## config.mk

```make
export PLATFORM = ihp-sg13g2
export DESIGN_NAME = truth_table_sweeper_flat
export DESIGN_NICKNAME = d
export VERILOG_FILES = /design/src/rtl/truth_table_sweeper_if.sv /design/src/rtl/truth_table_sweeper.sv /design/src/flat_wrapper.sv
export SDC_FILE = /design/constraint.sdc
export NUM_CORES = 1
export LEC_CHECK = 0
export ABC_AREA = 1
export BUFFER_PORTS_ARGS = -buffer_cell sg13g2_buf_2
export CAP_MARGIN = 40
export CORE_AREA = 30 30 93 96
export DETAILED_ROUTE_END_ITERATION = 10
export DIE_AREA = 0 0 123 126
export GPL_ROUTABILITY_DRIVEN = 0
export SETUP_SLACK_MARGIN = 0.02
export SYNTH_ARGS = -nofsm -noshare
export SYNTH_HDL_FRONTEND = slang
export SYNTH_SLANG_ARGS = --single-unit
```

## constraint.sdc

```tcl
create_clock -name clk -period 1.4 [get_ports clk]
set_clock_uncertainty 0.15 [all_clocks]
set_input_delay 0.28 -clock clk [delete_from_list [all_inputs] [get_ports clk]]
set_output_delay 0.28 -clock clk [all_outputs]
set_load 0.03 [all_outputs]
```

## src/rtl/truth_table_sweeper_if.sv

```systemverilog
// Stimulus/result bundle between the truth-table sweeper (master) and its harness (slave).
// N_IN must match the sweeper instance it is connected to.
interface truth_table_sweeper_if #(
  parameter int N_IN = 2
);
  localparam int DEPTH = 1 << N_IN;

  logic              start;
  logic [N_IN-1:0]   stim;
  logic              dut_out;
  logic [DEPTH-1:0]  expected;
  logic              busy;
  logic              done;
  logic              pass;
  logic [DEPTH-1:0]  result;
  logic [N_IN:0]     mismatch_cnt;
  logic [N_IN-1:0]   first_fail_idx;
  logic              fail_valid;

  modport master (
    input  start, dut_out, expected,
    output stim, busy, done, pass, result, mismatch_cnt, first_fail_idx, fail_valid
  );

  modport slave (
    output start, dut_out, expected,
    input  stim, busy, done, pass, result, mismatch_cnt, first_fail_idx, fail_valid
  );
endinterface

```

## src/rtl/truth_table_sweeper.sv

```systemverilog
// Exhaustive stimulus engine: walks all 2^N_IN codes, holds each SETTLE_CYC cycles, samples and scores.
// Define SWEEP_GRAY_EN for a Gray-coded stim order (result/expected stay indexed by stim value).
module truth_table_sweeper #(
  parameter int N_IN         = 2,
  parameter int SETTLE_CYC   = 1,
  parameter int STOP_ON_FAIL = 0
) (
  input  logic                  clk,
  input  logic                  rst_n,
  truth_table_sweeper_if.master bus
);
  localparam int DEPTH = 1 << N_IN;
  localparam int CW    = (SETTLE_CYC > 1) ? $clog2(SETTLE_CYC) : 1;
  localparam int MW    = N_IN + 1;

  typedef enum logic [1:0] {IDLE, SETTLE, SAMPLE, DONE} state_t;

  state_t           state_q, state_d;
  logic [N_IN-1:0]  idx_q, idx_d;
  logic [N_IN-1:0]  stim_q, stim_d;
  logic [CW-1:0]    cnt_q, cnt_d;
  logic [DEPTH-1:0] result_q, result_d;
  logic [MW-1:0]    mcnt_q, mcnt_d;
  logic [N_IN-1:0]  ffi_q, ffi_d;
  logic             fv_q, fv_d;
  logic             mis;

  function automatic logic [N_IN-1:0] code_of(input logic [N_IN-1:0] i);
`ifdef SWEEP_GRAY_EN
    return i ^ (i >> 1);
`else
    return i;
`endif
  endfunction

  always_ff @(posedge clk or negedge rst_n) begin
    if (!rst_n) begin
      state_q  <= IDLE;
      idx_q    <= '0;
      stim_q   <= '0;
      cnt_q    <= '0;
      result_q <= '0;
      mcnt_q   <= '0;
      ffi_q    <= '0;
      fv_q     <= 1'b0;
    end else begin
      state_q  <= state_d;
      idx_q    <= idx_d;
      stim_q   <= stim_d;
      cnt_q    <= cnt_d;
      result_q <= result_d;
      mcnt_q   <= mcnt_d;
      ffi_q    <= ffi_d;
      fv_q     <= fv_d;
    end
  end

  always_comb begin
    state_d  = state_q;
    idx_d    = idx_q;
    stim_d   = stim_q;
    cnt_d    = cnt_q;
    result_d = result_q;
    mcnt_d   = mcnt_q;
    ffi_d    = ffi_q;
    fv_d     = fv_q;
    mis      = 1'b0;
    case (state_q)
      IDLE, DONE: begin
        if (bus.start) begin
          state_d  = SETTLE;
          idx_d    = '0;
          stim_d   = '0;
          cnt_d    = '0;
          result_d = '0;
          mcnt_d   = '0;
          ffi_d    = '0;
          fv_d     = 1'b0;
        end
      end
      SETTLE: begin
        if (cnt_q == CW'(SETTLE_CYC - 1)) state_d = SAMPLE;
        else                              cnt_d   = cnt_q + CW'(1);
      end
      SAMPLE: begin
        result_d[stim_q] = bus.dut_out;
        mis = (bus.dut_out != bus.expected[stim_q]);
        if (mis) begin
          if (mcnt_q != MW'(DEPTH)) mcnt_d = mcnt_q + MW'(1);
          if (!fv_q) begin
            ffi_d = stim_q;
            fv_d  = 1'b1;
          end
        end
        if ((idx_q == {N_IN{1'b1}}) || ((STOP_ON_FAIL != 0) && mis)) begin
          state_d = DONE;
        end else begin
          // stim only moves here, so the DUT input is stable for a whole vector period
          idx_d   = idx_q + N_IN'(1);
          stim_d  = code_of(idx_q + N_IN'(1));
          cnt_d   = '0;
          state_d = SETTLE;
        end
      end
      default: state_d = IDLE;
    endcase
  end

  assign bus.stim           = stim_q;
  assign bus.busy           = (state_q == SETTLE) || (state_q == SAMPLE);
  assign bus.done           = (state_q == DONE);
  assign bus.pass           = (state_q == DONE) && (mcnt_q == '0);
  assign bus.result         = result_q;
  assign bus.mismatch_cnt   = mcnt_q;
  assign bus.first_fail_idx = ffi_q;
  assign bus.fail_valid     = fv_q;
endmodule

```

## src/flat_wrapper.sv

```systemverilog
// flat-port wrapper written by rule: the top's interface ports become plain ports
module truth_table_sweeper_flat 
#(
  parameter int N_IN         = 2,
  parameter int SETTLE_CYC   = 1,
  parameter int STOP_ON_FAIL = 0
)
  (clk, rst_n, bus_start, bus_dut_out, bus_expected, bus_stim, bus_busy, bus_done, bus_pass, bus_result, bus_mismatch_cnt, bus_first_fail_idx, bus_fail_valid);
  truth_table_sweeper_if #(.N_IN(N_IN)) bus_i ();
  input  logic clk;
  input  logic rst_n;
  input wire logic [$bits(bus_i.start)-1:0] bus_start;
  input wire logic [$bits(bus_i.dut_out)-1:0] bus_dut_out;
  input wire logic [$bits(bus_i.expected)-1:0] bus_expected;
  output wire logic [$bits(bus_i.stim)-1:0] bus_stim;
  output wire logic [$bits(bus_i.busy)-1:0] bus_busy;
  output wire logic [$bits(bus_i.done)-1:0] bus_done;
  output wire logic [$bits(bus_i.pass)-1:0] bus_pass;
  output wire logic [$bits(bus_i.result)-1:0] bus_result;
  output wire logic [$bits(bus_i.mismatch_cnt)-1:0] bus_mismatch_cnt;
  output wire logic [$bits(bus_i.first_fail_idx)-1:0] bus_first_fail_idx;
  output wire logic [$bits(bus_i.fail_valid)-1:0] bus_fail_valid;
  assign bus_i.start = bus_start;
  assign bus_i.dut_out = bus_dut_out;
  assign bus_i.expected = bus_expected;
  assign bus_stim = bus_i.stim;
  assign bus_busy = bus_i.busy;
  assign bus_done = bus_i.done;
  assign bus_pass = bus_i.pass;
  assign bus_result = bus_i.result;
  assign bus_mismatch_cnt = bus_i.mismatch_cnt;
  assign bus_first_fail_idx = bus_i.first_fail_idx;
  assign bus_fail_valid = bus_i.fail_valid;
  truth_table_sweeper #(.N_IN(N_IN), .SETTLE_CYC(SETTLE_CYC), .STOP_ON_FAIL(STOP_ON_FAIL)) u_core (.clk(clk), .rst_n(rst_n), .bus(bus_i));
endmodule
```

==> impl_metrics.csv, run 1 <==
group,metric,value,unit
status,status,"finished, final reports clean",
global_routing,grt_overflow_total,0,
floorplanning,tap_cells,0,
yosys,ys_ff_latch,14,
drt,ant_nets,0,
clock_tree,clkSinkCount,14,
sta,fin_crit,1.258,ns
final_layout,fin_cells,123,
global_routing,antenna_found_initial,0,
global_routing,use_metal2,5.826,%
floorplanning,die_w,123,microns
sta,final_max_slew_viol_count,0,
clock_tree,cts_hold_buffers,0,
clock_tree,clock_path_buffers,2,
yosys,syn_area_per_cell,14.29,sq um
global_routing,grt_max_degree,9,
hold_path,hp-class,"in2reg",
yosys,synth.distinct_cells,20,
drt,num_vias,680,
yosys,yosysSeqAreaShare,50.00,%
critical_path,critPathKind,"reg2out",
critical_path,worstPathRequired,0.97,ns
critical_path,critPathCaptureType,"primary output",
yosys,syn_nets,104,
sta,fin_hold_ws,0.1162,ns
sta,hold_viol,0,
placed_design,placed_cells,120,
yosys,synth_area_leaders,"dfrbpq_1 (50%), nand2_1 (11%), o21ai_1 (6.0%)",
pwr,p_leak,153.7,nW
global_routing,metal3_usage,4.322,%
clock_tree,clk_latency,0.17,ns
sta,drv_fanout,0,
sta,setup_tns,0,ns
drt,via_per_inst,5.528,
placed_design,dpl_cell_area,1584,sq um
floorplanning,die_h,126,microns
placed_design,io_buffer_count,22,
final_layout,final_nets,133,
sta,maxSlewHeadroom,91.45,%
global_routing,busiest_layer,"Metal2",
job,cap_violations,0,
clock_tree,path_clk_slew,0.08,ns
drt,drc,0,
final_layout,final_layout_size_suffix_gt1_share,29.27,%
final_layout,n_antenna_cell,0,
yosys,synth_top_area_share,50.00,%
pwr,finalPower,0.001725,W
clock_tree,numCtsBuffers,3,
clock_tree,cts_root_buffer,"buf_2",
sta,max_freq,0.7947,GHz
pwr,p_per_area,1069,nW/um^2
critical_path,cp_max_fo,6,
sta,setup_viol,0,
floorplanning,start_util,34.21,%
sta,grt_setup_unrepaired,"no",
pwr,peakVddDrop,3.269,mV
yosys,synth_cells,96,
critical_path,start_kind,"flip-flop",
clock_tree,cts_tree,"built",
global_routing,grtUsageTotal,2.493,%
final_layout,final_cell_area,1613,sq um
final_layout,most-common-layout-cells,"buf_2 (26), nand2_1 (21), dfrbpq_1 (14), inv_1 (11), nor2_1 (10)",
global_routing,grt_pass1_wl,4.248,mm
floorplanning,core-area,4010,sq um
critical_path,crit_arrival,0.83,ns
sta,timing.final.crit_share,89.88,%
yosys,yosys_warnings,1,
drt,wirelength,2.739,mm
global_routing,gr-usage-metal4,0,%
final_layout,area_growth,17.59,%
yosys,yosysTopAreaCell,"dfrbpq_1",
clock_tree,h-tree-depth,1,
sta,worstMarginPinSlew,0.2144,ns
yosys,synthesis.area,1372,sq um
floorplanning,num_rows,17,
final_layout,final_common_cell,"buf_2",
placed_design,dp.final_hpwl,2.315,mm
floorplanning,dieArea,15500,sq um
floorplanning,io_pins,23,
drt,wire_per_inst,22.27,microns
global_routing,grt_pass1_vias,703,
drt,drt-initial-drc-count,30,
drt,drtPass1Iterations,4,
flip-flops by register name (all words and copies together), names as in the netlist:
| signal | count |
|---|---|
| u_core.state_q | 2 |
| u_core.bus.mismatch_cnt | 3 |
| u_core.idx_q | 2 |
| u_core.bus.fail_valid | 1 |
| u_core.bus.first_fail_idx | 2 |
| u_core.bus.result | 4 |
layout make-up:
| type | count | area [sq um] |
|---|---|---|
| fill | 270 | 2397 |
| sequential | 14 | 685.8 |
| multi-input combinational | 67 | 591.5 |
| timing repair buffer | 25 | 223.2 |
| inverter | 14 | 85.28 |
| clock buffer | 3 | 27.22 |
Yosys cell counts:
master / number
nand4_1: 5
nor2_2: 2
nand2_1: 21
nor3_2: 1
nor2b_2: 1
inv_1: 11
dfrbpq_1: 14
nand3_1: 7
a21oi_1: 2
buf_2: 1
inv_4: 1
inv_2: 2
o21ai_1: 9
nor3_1: 1
nor4_1: 1
nand2b_1: 1
a21o_1: 2
nand2_2: 3
a22oi_1: 1
nor2_1: 10
worst max-delay path: stages (launching register included):
cell	delay, ns
dfrbpq_1	0.24
inv_2	0.04
nor2_2	0.14
nor2_2	0.08
inv_1	0.04
buf_2	0.11
cells by family after synthesis:
group                  share of synthesized area (%)
and+or+nand+nor                                33.20
buffers and inverters                          6.878
DFF                                            50.00
AOI/OAI and AO/OA                              9.918
timing repair:
action                                  in CTS  in global routing
gates resized for setup                      0                  1
setup buffers                                0                  0
endpoints found under the setup margin       0                  1
routing by layer:
metal | share of wire [%] | wire (microns)
Metal2 | 50 | 1372
Metal3 | 47 | 1296
Metal4 | 2.6 | 70
Metal5 | 0 | 0
per-stage QoR:
step	setup WS [ns]	utilization (%)
final	0.1417	40.23
after floorplan	0.2243	-
after global placement	0.1789	39.50
after CTS	0.1257	40.18
after global routing	0.05337	40.23
after detailed placement	0.1611	39.50
power by group:
part           total [W]  internal, W  switching, W
logic           0.000763     0.000262      0.000501
registers       0.000843     0.000757     0.0000865
clock network   0.000119    0.0000432     0.0000753
total            0.00172      0.00106      0.000663
final timing paths:
check,start,end,slack (ns),cells past startpoint
setup / recovery,u_core.state_q[1]$_DFFE_PN0P_,bus_busy,0.14,5
hold / removal,bus_start,u_core.idx_q[1]$_DFFE_PN0P_,0.12,2
setup reg to reg,u_core.state_q[1]$_DFFE_PN0P_,u_core.bus.mismatch_cnt[1]$_DFFE_PN0P_,0.18,9
hold reg to reg,u_core.bus.first_fail_idx[1]$_DFFE_PN0P_,u_core.bus.first_fail_idx[1]$_DFFE_PN0P_,0.15,2
max in group asynchronous,rst_n,u_core.bus.result[2]$_DFFE_PN0P_,0.61,2
min in group asynchronous,rst_n,u_core.bus.mismatch_cnt[0]$_DFFE_PN0P_,0.20,1
Power figures use the tool's default switching activity.
==> inputs of run 2 (changes only) <==
--- a/config.mk
+++ b/config.mk
@@ -12,6 +12,7 @@
 export DETAILED_ROUTE_END_ITERATION = 10
 export DIE_AREA = 0 0 123 126
 export GPL_ROUTABILITY_DRIVEN = 0
+export RECOVER_POWER = 25
 export SETUP_SLACK_MARGIN = 0.02
 export SYNTH_ARGS = -nofsm -noshare
 export SYNTH_HDL_FRONTEND = slang
==> run 2 against run 1 <==
Against the previous run:
- non-clock buffer count is the same
- critical path depth stayed put
- die area is the same
- via count stayed put
- sequential share of layout area hardly changed
- count of clock-buffer cells in the layout unchanged
- hold slack about the same
- combinational power is essentially flat
- final cell count did not move
- fmax is essentially flat
- critical endpoint unchanged
==> impl_metrics.csv, run 2 (synthesis gave the netlist of run 1 again) <==
group,metric,value,unit
pwr,peakVddDrop,3.269,mV
global_routing,grt_pass1_wl,4.248,mm
clock_tree,clock_path_buffers,2,
final_layout,final_cell_area,1611,sq um
final_layout,most-common-layout-cells,"buf_2 (25), nand2_1 (21), dfrbpq_1 (14), inv_1 (11), nor2_1 (10)",
drt,drc,0,
drt,num_vias,680,
floorplanning,die_h,126,microns
global_routing,grtUsageTotal,2.493,%
floorplanning,start_util,34.21,%
pwr,p_leak,153.6,nW
sta,max_freq,0.7947,GHz
floorplanning,num_rows,17,
hold_path,min_from,"bus_start",
critical_path,r2r_setup_slack,0.18,ns
pwr,p_clk_share,6.9,%
drt,drt-initial-drc-count,30,
sta,worstMarginPinSlew,0.2148,ns
final_layout,fin_cells,123,
pwr,netSwitchingPower,0.0006626,W
sta,final_max_slew_viol_count,0,
pwr,p_per_area,1070,nW/um^2
critical_path,critPathCaptureType,"primary output",
critical_path,cp-startpoint,"u_core.state_q[1]$_DFFE_PN0P_",
critical_path,r2r_end,"u_core.bus.mismatch_cnt[1]$_DFFE_PN0P_",
sta,hold_viol,0,
floorplanning,dieArea,15500,sq um
critical_path,cpMostUsedCell,"nor2_2",
pwr,seqPwrFrac,48.9,%
status,status,"finished, final reports clean",
final_layout,area_growth,17.46,%
critical_path,critPathCapture,"bus_busy",
floorplanning,die_w,123,microns
drt,ant_nets,0,
sta,setup_tns,0,ns
sta,maxSlewHeadroom,91.43,%
pwr,pwr-share-comb,44.2,%
critical_path,slowest_delay,0.24,ns
sta,drv_fanout,0,
critical_path,critPathKind,"reg2out",
final_layout,n_antenna_cell,0,
drt,via_per_inst,5.528,
final_layout,final_layout_size_suffix_gt1_share,28.46,%
job,cap_violations,0,
final_layout,final_common_cell,"buf_2",
hold_path,hp-class,"in2reg",
clock_tree,clkSinkCount,14,
sta,setup_viol,0,
critical_path,worstPathRequired,0.97,ns
global_routing,grt_overflow_total,0,
drt,wirelength,2.736,mm
floorplanning,tap_cells,0,
clock_tree,path_clk_slew,0.08,ns
clock_tree,h-tree-depth,1,
sta,timing.final.crit_share,89.88,%
placed_design,dp.final_hpwl,2.315,mm
critical_path,cp_slowest_cell,"dfrbpq_1",
placed_design,dpl_cell_area,1584,sq um
final_layout,final_nets,133,
final_layout,largest_reg_flops,4,
drt,drtPass1Iterations,4,
sta,grt_setup_unrepaired,"no",
critical_path,timing.rr.start,"u_core.state_q[1]$_DFFE_PN0P_",
clock_tree,cts_root_buffer,"buf_2",
critical_path,path_cells,"inv_2, nor2_2, nor2_2, inv_1, buf_2",
critical_path,start_kind,"flip-flop",
clock_tree,cts_hold_buffers,0,
final_layout,final_core_util,40.18,%
drt,wire_per_inst,22.24,microns
critical_path,r2r_cells,9,
pwr,p_sw_share,38.42,%
placed_design,placed_cells,120,
critical_path,crit_arrival,0.83,ns
global_routing,antenna_found_initial,0,
pwr,internal_power,0.001062,W
critical_path,cp_max_fo,6,
clock_tree,numCtsBuffers,3,
global_routing,grt_pass1_vias,703,
placed_design,io_buffer_count,22,
floorplanning,io_pins,23,
global_routing,grt_max_degree,9,
sta,fin_crit,1.258,ns
clock_tree,clk_latency,0.17,ns
floorplanning,core-area,4010,sq um
clock_tree,cts_tree,"built",
run 2: cell types whose count changed in the layout (fill, tap and decap cells not counted):
cell / previous run / this run
buf_2: 26 / 25
buf_1: 2 / 3
run 2: metal layers:
layer,global-route usage [%],share of wire [%],wire length (microns),up-vias
Metal5,0,0,0,-
Metal4,0,2.6,70,0
Metal3,4.322,47,1294,14
Metal2,5.826,50,1371,288
Metal1,-,-,-,378
run 2: worst min-delay path by stage:
stage / slack (ns) / depth (start not counted) / to
global placement: 0.13 / 2 / u_core.bus.first_fail_idx[0]$_DFFE_PN0P_
floorplan: 0.16 / 1 / u_core.state_q[0]$_DFFE_PN0P_
detailed placement: 0.13 / 2 / u_core.bus.first_fail_idx[1]$_DFFE_PN0P_
CTS: 0.11 / 2 / u_core.idx_q[1]$_DFFE_PN0P_
finish: 0.12 / 2 / u_core.idx_q[1]$_DFFE_PN0P_
global route: 0.11 / 2 / u_core.idx_q[1]$_DFFE_PN0P_
run 2: critical path, delay by kind of cell (launching register included):
kind                   cells  cell delay (ns)
AND/OR/NAND/NOR            2             0.22
buffers and inverters      3             0.19
flip-flops                 1             0.24
run 2: power by group through the flow:
stage	Clock [W]	Combinational, W	Sequential (W)
after floorplan	0	0.000433	0.000951
after global placement	0	0.000764	0.000854
after detailed placement	0	0.000774	0.000859
after CTS	0.000125	0.000776	0.000846
after global routing	0.000136	0.000859	0.000861
final	0.000119	0.000763	0.000843
run 2: timing repair:
| item | 4_1_cts | 5_1_grt |
|---|---|---|
| endpoints found under the setup margin | 0 | 1 |
| resized for setup | 0 | 1 |
| setup buffers | 0 | 0 |
run 2: through the flow:
| stage | power (W) | hold slack [ns] | setup slack, ns |
|---|---|---|---|
| 2_1_floorplan | 0.001384 | 0.1575 | 0.2243 |
| 4_1_cts | 0.001747 | 0.1085 | 0.1257 |
| 6_report | 0.001724 | 0.1162 | 0.1417 |
| 3_5_place_dp | 0.001633 | 0.1320 | 0.1611 |
| 5_1_grt | 0.001855 | 0.1086 | 0.05337 |
| 3_3_place_gp | 0.001618 | 0.1321 | 0.1789 |
run 2: cell type report:
| type | count | area [sq um] |
|---|---|---|
| sequential | 14 | 685.8 |
| multi-input combinational | 67 | 591.5 |
| inverter | 14 | 85.28 |
| timing repair buffer | 25 | 221.4 |
| fill | 271 | 2399 |
| clock buffer | 3 | 27.22 |
